<file path="src/rtl/hpdcache_prio_bin_encoder.sv">
// Priority binary encoder: returns the index of the lowest set bit of val_i.
// Purely combinational; returns 0 when no bit is set.
module hpdcache_prio_bin_encoder #(
    parameter int N = 8
) (
    input  logic [N-1:0]         val_i,
    output logic [$clog2(N)-1:0] val_o
);
    localparam int W = $clog2(N);

    // Scan from the top so the lowest set index is the last write and wins.
    always_comb begin
        val_o = '0;
        for (int i = N - 1; i >= 0; i--) begin
            if (val_i[i]) val_o = W'(i);
        end
    end
endmodule

</file>
<file path="src/rtl/hpdcache_slot_allocator.sv">
// Slot allocator: registered busy bitmap, zero-latency lowest-free grant over valid/ready.
// Grant and ready depend only on registered state and flush_i; ready drops when full or flushing.
module hpdcache_slot_allocator #(
    parameter  int N      = 8,
    localparam int N_LOG2 = $clog2(N),
    localparam int CNT_W  = $clog2(N + 1)
) (
    input  logic              clk_i,
    input  logic              rst_i,
    input  logic              alloc_valid_i,
    output logic              alloc_ready_o,
    output logic [N_LOG2-1:0] alloc_id_o,
    input  logic              release_valid_i,
    input  logic [N_LOG2-1:0] release_id_i,
    input  logic              flush_i,
    output logic [N-1:0]      busy_o,
    output logic [CNT_W-1:0]  count_o,
    output logic              empty_o,
    output logic              full_o,
    output logic              err_o
);
    logic [N-1:0]      r_busy;
    logic [CNT_W-1:0]  r_count;
    logic              r_err;

    logic [N_LOG2-1:0] w_free_id;
    logic              w_full;
    logic              w_alloc_fire;
    logic              w_rel_hit;
    logic              w_rel_fire;
    logic              w_rel_illegal;
    logic [N-1:0]      w_alloc_mask;
    logic [N-1:0]      w_rel_mask;
    logic [N-1:0]      w_busy_nxt;
    logic [CNT_W-1:0]  w_count_nxt;

    hpdcache_prio_bin_encoder #(
        .N (N)
    ) free_slot_enc_i (
        .val_i (~r_busy),
        .val_o (w_free_id)
    );

    assign w_full        = (r_count == CNT_W'(N));
    assign alloc_ready_o = ~w_full & ~flush_i;
    assign alloc_id_o    = alloc_ready_o ? w_free_id : '0;
    assign w_alloc_fire  = alloc_valid_i & alloc_ready_o;

    // Out-of-range ids never match any slot, so they read back as "not busy".
    always_comb begin
        w_rel_hit    = 1'b0;
        w_rel_mask   = '0;
        w_alloc_mask = '0;
        for (int i = 0; i < N; i++) begin
            if (release_id_i == N_LOG2'(i)) begin
                w_rel_hit     = r_busy[i];
                w_rel_mask[i] = 1'b1;
            end
            if (w_free_id == N_LOG2'(i)) w_alloc_mask[i] = w_alloc_fire;
        end
    end

    assign w_rel_fire    = release_valid_i & w_rel_hit & ~flush_i;
    assign w_rel_illegal = release_valid_i & ~w_rel_hit & ~flush_i;

    // The granted slot is free and the released one busy, so the masks never overlap.
    assign w_busy_nxt  = (r_busy & ~(w_rel_fire ? w_rel_mask : '0)) | w_alloc_mask;
    assign w_count_nxt = r_count + CNT_W'(w_alloc_fire) - CNT_W'(w_rel_fire);

    always_ff @(posedge clk_i) begin
        if (rst_i) begin
            r_busy  <= '0;
            r_count <= '0;
        end else if (flush_i) begin
            r_busy  <= '0;
            r_count <= '0;
        end else begin
            r_busy  <= w_busy_nxt;
            r_count <= w_count_nxt;
        end
    end

    always_ff @(posedge clk_i) begin
        if (rst_i) begin
            r_err <= 1'b0;
        end else if (w_rel_illegal) begin
            r_err <= 1'b1;
        end
    end

    assign busy_o  = r_busy;
    assign count_o = r_count;
    assign empty_o = (r_count == '0);
    assign full_o  = w_full;
    assign err_o   = r_err;
endmodule
</file>
<file path="config.mk">
export PLATFORM = asap7
export DESIGN_NAME = hpdcache_slot_allocator
export DESIGN_NICKNAME = d
export VERILOG_FILES = /design/src/rtl/hpdcache_prio_bin_encoder.sv /design/src/rtl/hpdcache_slot_allocator.sv
export SDC_FILE = /design/constraint.sdc
export NUM_CORES = 1
export LEC_CHECK = 0
export ABC_CLOCK_PERIOD_IN_PS = 490
export BUFFER_PORTS_ARGS = -buffer_cell BUFx2_ASAP7_75t_R
export CORE_MARGIN = 1.5
export CORE_UTILIZATION = 48
export CORNER = WC
export DETAILED_ROUTE_END_ITERATION = 10
export HOLD_SLACK_MARGIN = 8.0
export PLACE_DENSITY = 0.77
export SYNTH_ARGS = -nofsm -noshare
export SYNTH_HDL_FRONTEND = slang
export SYNTH_HIERARCHICAL = 1
export SYNTH_MINIMUM_KEEP_SIZE = 0
export SYNTH_SLANG_ARGS = --single-unit
</file>
<file path="constraint.sdc">
# times in ps, capacitances in fF
create_clock -name clk_i -period 490 [get_ports clk_i]
set_clock_uncertainty 5 [all_clocks]
set_input_delay 73.5 -clock clk_i [delete_from_list [all_inputs] [get_ports clk_i]]
set_output_delay 73.5 -clock clk_i [all_outputs]
set_load 1 [all_outputs]
</file>
* Word-level counts from Yosys, hierarchy flattened
Cells that the tools add are included. W data, S select, Z words.
Word-level totals: output and inout bits 19, input bits 8, flip-flop bits (word level) 13, logic and storage cells 71
Operators by class: reduce and logical (&&, ||, !) cells 4, bitwise gates (word level) 13, mux-type cells 34, add/subtract/negate cells 2, eq/ne operators 15
Operators by type and width (number):
- $mux W3 | 9
- $eq A3 B3 Y1 const B | 8
- $mux W1 | 24
- $not A8 Y8 | 2
- $eq A3 B2 Y1 const B | 4
- $and A8 B8 Y8 | 1
- $mux W8 | 1
- $or A8 B8 Y8 | 1
- $and A1 B1 Y1 | 6
- $eq A3 B1 Y1 const B | 2
- $logic_not A3 Y1 | 2
- $add A4 B1 Y4 | 1
- $eq A4 B4 Y1 const B | 1
- $logic_not A4 Y1 | 1
- $sub A4 B1 Y4 | 1
- $not A1 Y1 | 3
- $reduce_or A2 Y1 | 1

* Depth between registers and ports, before layout
Gate-level depths: netlist (run 1).
word-level depth 15, mapped depth 11, depth with buffers taken out 10

* Cells and area by module
Netlist (run 1), hierarchy kept.
Modules (own cells, without submodules):
- hpdcache_slot_allocator | area each 12.685 um^2, seq. area each 3.791 um^2, cells each 109, times used 1
- hpdcache_prio_bin_encoder | area each 1.312 um^2, seq. area each 0.000 um^2, cells each 16, times used 1

* Worst setup path after synthesis (run 1)
Ideal clock, no wire load.
path type register -> register, from register r_busy[1] (netlist: busy_o[1]), to register r_count[2] (netlist: count_o[2]), cell stages (with the launch flop) 11, data required time 457.0 ps, path slack -70.7 ps, buffers on the path 0, setup time 28.0 ps, arrival 527.7 ps, period minus slack after synthesis 560.7 ps, cell sequence DFFHQNx1 -> NOR2x1 -> AO21x1 -> AO222x2 -> OA21x2 -> XNOR2x1 -> OR2x2 -> FAx1 -> XNOR2x2 -> XNOR2x2 -> AND2x2
Between the ends: word-level cells in the longest chain between the ends 10
Ends and longest elaborated chain:
- from (decl) | line hpdcache_slot_allocator.sv:22 | logic [N-1:0] r_busy;
- from (signal assigned) | line hpdcache_slot_allocator.sv:78 | r_busy <= w_busy_nxt;
- $mux W1 (7 in a row) | line hpdcache_slot_allocator.sv:55 | if (release_id_i == N_LOG2'(i)) begin
- $and A1 B1 Y1 (2 in a row) | line hpdcache_slot_allocator.sv:63 | assign w_rel_fire = release_valid_i & w_rel_hit & ~flush_i;
- $sub A4 B1 Y4 | line hpdcache_slot_allocator.sv:68 | assign w_count_nxt = r_count + CNT_W'(w_alloc_fire) - CNT_W'(w_rel_fire);
- to (signal assigned) | line hpdcache_slot_allocator.sv:79 | r_count <= w_count_nxt;
- to (decl) | line hpdcache_slot_allocator.sv:23 | logic [CNT_W-1:0] r_count;
No other way between the ends. A chain may end at the register's enable or synchronous reset.

* Worst setup path after layout (run 1)
Same ends and word-level chain as after synthesis.

==> reports/metrics.csv, run 1 <==
metric,value,unit
status,finished with violations,
violations,negative setup slack,
clkSlewWorstSetupHoldPaths,41,ps
dp.cells,215,
ir_drop,0.001300,V
layout.cells.non_filler,221,
area_growth,37.71,%
grt_max_degree,12,
path_max_fanout,2,
worstHoldStart,rst_i,
gp_congestion,0.5338,
num_antenna_cells,0,
hold_slack,16.18,ps
cts.path.max_buffers,2,
cp_data_required_time,531,ps
hold_path_class,primary input to flop,
rr_startpoint,busy_o[1],
dpl.hpwl,272.6,um
grt-ovfl-total,0,
wirelength,321,um
grt_pass1_vias,1264,
setup_ws,-34.90,ps
cts_tree,done,
grt_pass1_wl,532,um
crit_start,busy_o[1],
worstSkewPairLatency,64,ps
yosysTopAreaCell,DFFHQNx1,
utilization,70.28,%
pin_count,27,
slew_headroom,63.06,%
cts_sinks,13,
first_pass_iters,2,
hold_viol,0,
fin_crit_sh,107.1,%
ctsHtreeMaxLevel,1,
slowest_stage,DFFHQNx1,
fillers,152,
startpoint_type,flop,
multiInputGateArea,8.835,um2
seqPwrFrac,50.9,%
ys_seq_elements,13,
crit_chain,"NOR2x1, AO21x1, AO222x2, OA21x2, XNOR2x1, OR2x2, FAx1, XNOR2x2, XNOR2x2, AND2x2",
synth_top_area_share,27.08,%
layout-drive-gt1-share,53.01,%
via_per_inst,5.733,
swShare,27.20,%
ant_nets,0,
slew_violations,0,
die_x,8.400,um
die_area,70.56,um2
cts_buffers,3,
drt_iter0_drc,14,
core,27.43,um2
switchingPower,0.01354,mW
p_per_area,2582,nW/um2
p_total,0.04977,mW
synth.distinct_cells,26,
wl_per_cell,1.452,um
seqCellArea,3.791,um2
synth_common_cells,"INVx1 (25), DFFHQNx1 (13), OA21x2 (13)",
synth_area,14.00,um2
synthArstFlopShare,0,%
vias,1267,
yosysSeqAreaShare,27.08,%
setup_viol,1,
syn_inst,125,
avgSynthCellArea,0.1120,um2
maxCapViolCount,0,
synthTopCellsByArea,"DFFHQNx1 (27%), OA21x2 (9.5%), INVx1 (7.8%)",
portBuffers,26,
fmaxAchievable,1905,MHz
p_comb_share,19.0,%
die_h,8.400,um
cpMostUsedCell,XNOR2x2,
drc,0,
grt_usage,5.911,%
ys_warn_count,33,
cp.arrival,566,ps
setup_tns,-34.90,ps
cpPeakStageDelay,90,ps
power_leakage,296.0,nW
nets,193,
cp-end-kind,flop,
num_rows,19,
pwr-share-clk,30.1,%
power_report.internal_total,0.03594,mW
initial_core_util,51.04,%
ys.flop_type,DFFHQNx1,
grt_setup_unrepaired,yes,
path_class,flop to flop,
period_minus_slack,524.9,ps
syn_nets,134,
cts-root-buf,BUFx2,
yosys.cell_count.top_type,INVx1,
worst_pin_slew,118.2,ps
what timing repair did:
action,CTS,global route
hold buffers,0,0
setup buffers,1,1
endpoints found under the hold margin,0,0
endpoints found under the setup margin,1,1
gates resized for setup,0,0
registers in the layout (all words and copies together), names as in the netlist:
| name | flops |
|---|---|
| busy_o | 8 |
| count_o | 4 |
| err_o | 1 |
per-stage QoR:
step	instance area [um2]	worst slack [ps]
floorplan	14.00	-69.14
global placement	18.84	-63.67
finish	19.27	-34.90
CTS	19.20	-33.52
global route	19.27	-43.14
detailed placement	18.84	-71.43
metal layers:
metal  GRT usage (%)  vias to the layer above  wire length [um]
M7                 0                        -                 0
M1                 -                      527                 -
M4             2.425                       14                39
M6                 0                        0                 0
M5             1.803                        0                 8
M3             12.01                       79               153
M2             12.50                      647               120
area by class of cell:
type	instances	share of cell area, %
inverters	26	5.976
repair buffers	56	21.26
well taps	38	5.749
flip-flops and latches	13	19.67
multi-input cells	84	45.84
clock buffers	4	1.513
cells by family (layout without fill, tap and decap cells):
kind of cell / count (synthesis) / in the layout / synth area share [%]
and+or+nand+nor: 51 / 51 / 34.58
AOI/OAI and AO/OA: 28 / 28 / 22.29
buffers and inverters: 28 / 86 / 9.792
xor gates and xnor gates: 4 / 4 / 4.792
DFF: 13 / 13 / 27.08
adders and majority gates: 1 / 1 / 1.458
power groups by stage:
| stage | Sequential, mW | Clock [mW] | Combinational (mW) |
|---|---|---|---|
| 4_1_cts | 0.0253 | 0.0148 | 0.00946 |
| 5_1_grt | 0.0253 | 0.0157 | 0.00993 |
| 3_3_place_gp | 0.0263 | 0 | 0.00933 |
| 6_report | 0.0253 | 0.0150 | 0.00946 |
| 3_5_place_dp | 0.0264 | 0 | 0.00940 |
| 2_1_floorplan | 0.0265 | 0 | 0.00542 |
layout by cell type (no fill, tap or decap):
| cell type | netlist | routed |
|---|---|---|
| AND2x2 | 11 | 11 |
| AND2x4 | 2 | 2 |
| AND3x1 | 7 | 7 |
| AND3x2 | 1 | 1 |
| AND4x1 | 8 | 8 |
| AO21x1 | 4 | 4 |
| AO221x2 | 1 | 1 |
| AO222x2 | 1 | 1 |
| AOI211x1 | 1 | 1 |
| AOI21x1 | 6 | 6 |
| BUFx2 | 1 | 59 |
| BUFx3 | 0 | 1 |
| DFFHQNx1 | 13 | 13 |
| FAx1 | 1 | 1 |
| INVx1 | 25 | 25 |
| INVx2 | 1 | 1 |
| NAND2x1 | 2 | 2 |
| NOR2x1 | 11 | 11 |
| NOR3x1 | 1 | 1 |
| OA211x2 | 2 | 2 |
| OA21x2 | 13 | 13 |
| OR2x2 | 3 | 3 |
| OR3x1 | 1 | 1 |
| OR4x1 | 4 | 4 |
| XNOR2x1 | 2 | 2 |
| XNOR2x2 | 2 | 2 |
worst paths after layout:
kind	end	slack, ps	cells past startpoint
min	err_o	16	2
max	count_o[2]	-35	10
min reg2reg	err_o	74	1
max reg2reg	count_o[2]	-35	10
worst max-delay path: cells and delay by family (launching register included):
kind,cells,cell delay (ps)
compound gates,3,147
xor+xnor,3,141
fa+ha+maj,1,36
flops,1,90
simple gates,3,89
(Power assumes the default switching activity.)
==> inputs of run 2 (changes only) <==
ABC_CLOCK_PERIOD_IN_PS = 480   (was 490)
clock period = 480 ps   (was 490 ps; I/O delays follow)
==> reports/metrics.csv, run 2 (same netlist as run 1, synthesis figures left out) <==
metric,value,unit,change
cts_tree,done,,
utilization,69.75,%,-0.53 points
setup_tns,-44.37,ps,-9.467 ps
critPathBufInv,0,,unchanged
ctsHtreeMaxLevel,1,,unchanged
initial_core_util,51.04,%,unchanged
setup_viol,1,,unchanged
post-cts-setup-buffers,0,,-1
slew_headroom,62.03,%,-1.0 points
period_minus_slack,524.4,ps,-0.5329 ps
num_antenna_cells,0,,unchanged
cp-end-kind,flop,,
largest_reg_flops,8,,unchanged
grt_pass1_wl,551,um,+3.6%
crit_chain,"NOR2x1, AO21x1, AO222x2, OA21x2, XNOR2x1, OR2x2, FAx1, XNOR2x2, XNOR2x2, AND2x2",,
grt_max_degree,12,,unchanged
postPlaceCellArea,18.84,um2,unchanged
cts_buffers,3,,unchanged
fin_crit_sh,109.2,%,+2.1 points
setup_ws,-44.37,ps,-9.467 ps
grt_setup_unrepaired,yes,,
dp_slack,-81.07,ps,-9.642 ps
fmaxAchievable,1907,MHz,+0.10%
hold_path_class,primary input to flop,,
power_leakage,292.2,nW,-1.3%
worstRegToRegCells,10,,unchanged
final_cell_mix,"BUFx2 (57), INVx1 (25), OA21x2 (13), DFFHQNx1 (13)",,
path_max_fanout,2,,unchanged
via_per_inst,5.813,,+1.4%
cts-root-buf,BUFx2,,
cp.arrival,564,ps,-2 ps
violations,negative setup slack,,
first_pass_iters,2,,unchanged
finalInstanceArea,19.13,um2,-0.76%
r2r_slack,-44,ps,-9 ps
die_h,8.400,um,unchanged
cts.path.max_buffers,2,,unchanged
gp_congestion,0.5334,,about the same
grt-ovfl-total,0,,unchanged
slowest_stage,DFFHQNx1,,
worstSkewPairLatency,63,ps,about the same
slew_violations,0,,unchanged
status,finished with violations,,
cts_hold_buf,0,,unchanged
die_area,70.56,um2,unchanged
cpPeakStageDelay,90,ps,about the same
drt_iter0_drc,36,,+22
pin_count,27,,unchanged
vias,1273,,+0.47%
cts_sinks,13,,unchanged
area_growth,36.66,%,
core,27.43,um2,unchanged
rr_startpoint,busy_o[1],,
rr_endpoint,count_o[2],,
maxCapViolCount,0,,unchanged
cp_data_required_time,519,ps,-12 ps
hold_viol,0,,unchanged
path_class,flop to flop,,
final_common_cell,BUFx2,,
critical_path.top_delay_family,compound AO/OA/AOI/OAI gates,,
clkSlewWorstSetupHoldPaths,40,ps,-2 ps
wirelength,328,um,+2.2%
die_x,8.400,um,unchanged
drc,0,,unchanged
cts_resized,0,,unchanged
p_total,0.05071,mW,+1.9%
nets,191,,-1.0%
portBuffers,26,,unchanged
worst_pin_slew,121.5,ps,+3.313 ps
dpl.hpwl,274.5,um,+0.70%
fillers,157,,+3.3%
worstHoldStart,rst_i,,
num_rows,19,,unchanged
cpMostUsedCell,XNOR2x2,,
startpoint_type,flop,,
layout-drive-gt1-share,52.49,%,-0.52 points
hold_depth,2,,unchanged
hold_path_end,err_o,,
ir_drop,0.001642,V,+26%
p_per_area,2651,nW/um2,+2.7%
ant_nets,0,,unchanged
grt_pass1_vias,1282,,+1.4%
grt_usage,6.098,%,+0.19 points
wl_per_cell,1.498,um,+3.1%
run 2: stage by stage:
stage	std cells	hold slack [ps]
after floorplan	125	58.32
after global placement	215	72.81
after detailed placement	215	73.90
after CTS	219	16.01
after global routing	219	15.91
final	219	16.87
run 2: power by group:
group / switching, mW / leakage (nW) / internal [mW]
logic: 0.00486 / 255 / 0.00452
clock network: 0.00866 / 3.77 / 0.00658
registers: 0.000227 / 33.1 / 0.0256
total: 0.0138 / 292 / 0.0367
run 2: area by class of cell:
cell class	count	area (um2)	share of cell area (%)
timing repair buffer	54	3.951	20.66
inverter	26	1.152	6.021
clock buffer	4	0.2916	1.524
sequential	13	3.791	19.82
multi-input combinational	84	8.835	46.19
tap	38	1.108	5.793
run 2: worst max path at each step:
stage | start | to | slack, ps | depth (start not counted)
after global placement | release_id_i[2] | count_o[2] | -72 | 11
after global routing | busy_o[1] | count_o[2] | -59 | 10
after floorplan | busy_o[5] | count_o[2] | -79 | 10
after detailed placement | release_id_i[2] | count_o[2] | -81 | 11
after CTS | busy_o[1] | count_o[2] | -43 | 10
final | busy_o[1] | count_o[2] | -44 | 10
run 2: metal layers:
layer	wire (um)	vias up	part of all wire, %	track usage (%)
M1	-	522	-	-
M3	155	75	47	12.19
M4	37	13	11	2.365
M2	125	663	38	13.21
M7	0	-	0	0
M6	0	0	0	0
M5	10	0	3.0	1.923
run 2: worst register-to-register path, delay by kind of cell, from the launching register on:
kind,cells,stage delay (ps)
compound gates,3,147
simple gates,3,88
xor+xnor,3,141
fa+ha+maj,1,36
flops,1,90
==> inputs of run 3 (changes only) <==
--- a/config.mk
+++ b/config.mk
@@ -9,3 +9,3 @@
 export BUFFER_PORTS_ARGS = -buffer_cell BUFx2_ASAP7_75t_R
-export CORE_MARGIN = 1.5
+export CORE_MARGIN = 3
 export CORE_UTILIZATION = 48
--- a/constraint.sdc
+++ b/constraint.sdc
@@ -5,2 +5,2 @@
 set_output_delay 72 -clock clk_i [all_outputs]
-set_load 1 [all_outputs]
+set_load 0.5 [all_outputs]
==> reports/metrics.csv, run 3 (same netlist as run 1, synthesis figures left out) <==
metric,value,unit,change
status,finished with violations,,
violations,negative setup slack,,
pin_count,27,,unchanged
setup_viol,1,,unchanged
dp.cells,215,,unchanged
wl_per_cell,1.626,um,+8.5%
worstHoldStart,rst_i,,
drt_iter0_drc,27,,-25%
path_max_fanout,2,,unchanged
cts_sinks,13,,unchanged
p_per_area,2590,nW/um2,-2.3%
cts_tree,done,,
grt_setup_unrepaired,yes,,
die_h,11.40,um,+36%
grt_pass1_wl,549,um,-0.36%
vias,1241,,-2.5%
crit_start,busy_o[1],,
maxCapViolCount,0,,unchanged
final_common_cell,BUFx2,,
setup_ws,-45.82,ps,-1.453 ps
hold_path_end,err_o,,
rr_endpoint,count_o[2],,
m3_length,153,um,-1.3%
cp.arrival,564,ps,about the same
die_x,11.40,um,+36%
grt-ovfl-total,0,,unchanged
slew_violations,0,,unchanged
worst_pin_slew,112.3,ps,-9.218 ps
dpl.hpwl,319.1,um,+16%
cts_hold_buf,0,,unchanged
die_area,130.0,um2,+84%
dp_slack,-81.83,ps,-0.7574 ps
period_minus_slack,525.8,ps,+1.453 ps
cts_buffers,3,,unchanged
post-cts-setup-buffers,0,,unchanged
startpoint_type,flop,,
grt_usage,3.237,%,-2.9 points
largest_reg_flops,8,,unchanged
r2r_slack,-46,ps,about the same
area_growth,36.77,%,about the same
fmaxAchievable,1902,MHz,-0.28%
cts-root-buf,BUFx2,,
cts.path.max_buffers,2,,unchanged
setup_tns,-45.82,ps,-1.453 ps
nets,191,,unchanged
ir_drop,0.001109,V,-32%
wl_m4,54,um,+46%
gp_congestion,0.4922,,-7.7%
initial_core_util,51.04,%,unchanged
layout-drive-gt1-share,52.49,%,unchanged
hold_depth,2,,unchanged
layout.cells.non_filler,219,,unchanged
cp_data_required_time,518,ps,about the same
grt_pass1_vias,1156,,-9.8%
hold_viol,0,,unchanged
ant_nets,0,,unchanged
path_class,flop to flop,,
num_rows,19,,unchanged
hold_path_class,primary input to flop,,
portBuffers,26,,unchanged
cp-end-kind,flop,,
core,27.43,um2,unchanged
final_cell_mix,"BUFx2 (56), INVx1 (25), OA21x2 (13), DFFHQNx1 (13)",,
wirelength,356,um,+8.5%
fin_crit_sh,109.5,%,+0.30 points
worstRegToRegCells,10,,unchanged
postPlaceCellArea,18.84,um2,unchanged
worstSkewPairLatency,61,ps,-2 ps
finalInstanceArea,19.14,um2,about the same
via_per_inst,5.667,,-2.5%
clkSlewWorstSetupHoldPaths,37,ps,-3 ps
power_leakage,293.6,nW,+0.46%
ctsHtreeMaxLevel,1,,unchanged
num_antenna_cells,0,,unchanged
routedLengthm2,136,um,+8.8%
drc,0,,unchanged
fillers,154,,-1.9%
slew_headroom,64.91,%,+2.9 points
rr_startpoint,busy_o[1],,
first_pass_iters,2,,unchanged
grt_max_degree,12,,unchanged
==> run 3: worst max path at each step <==
stage / endpoint / cells past startpoint
global placement: count_o[2] / 11
finish: count_o[2] / 10
CTS: count_o[2] / 10
floorplan: count_o[2] / 10
global route: count_o[2] / 10
detailed placement: count_o[2] / 11
==> run 3: power by group <==
group,leakage (nW),internal [mW],switching (mW),total [mW]
Sequential,33.1,0.0256,0.000240,0.0259
Clock,3.77,0.00656,0.00768,0.0143
Combinational,257,0.00449,0.00467,0.00942
==> run 3: worst max-delay path, stage by stage, from the launching register on <==
cell	delay, ps
DFFHQNx1	91
NOR2x1	21
AO21x1	35
AO222x2	68
OA21x2	45
XNOR2x1	35
OR2x2	40
FAx1	35
XNOR2x2	63
XNOR2x2	42
AND2x2	28
==> run 3: timing repair <==
item | CTS | global route
setup endpoints to repair | 1 | 2
resized for setup | 0 | 1
gates cloned | 0 | 0
==> run 3: stage by stage <==
step                      hold slack [ps]  util, %  power [mW]
after floorplan                     58.32        -     0.03241
after global placement              72.87    68.69     0.03626
after detailed placement            73.80    68.69     0.03635
after CTS                           16.22    69.75     0.05001
after global routing                12.73    69.80     0.05150
final                               18.54    69.80     0.04958
==> run 3: cell type report <==
type / instances / area [um2] / area share [%]
clock buffer: 4 / 0.2916 / 1.523
inverter: 26 / 1.152 / 6.017
multi-input combinational: 84 / 8.835 / 46.15
sequential: 13 / 3.791 / 19.80
tap: 38 / 1.108 / 5.788
timing repair buffer: 54 / 3.966 / 20.72
==> run 3: routing by layer <==
metal	part of all wire, %	vias to the layer above	global-route usage (%)
M2	38	638	6.851
M4	15	13	2.379
M6	0	0	0
M7	0	-	0
M5	3.4	0	0.8096
M3	43	67	5.803
M1	-	523	-
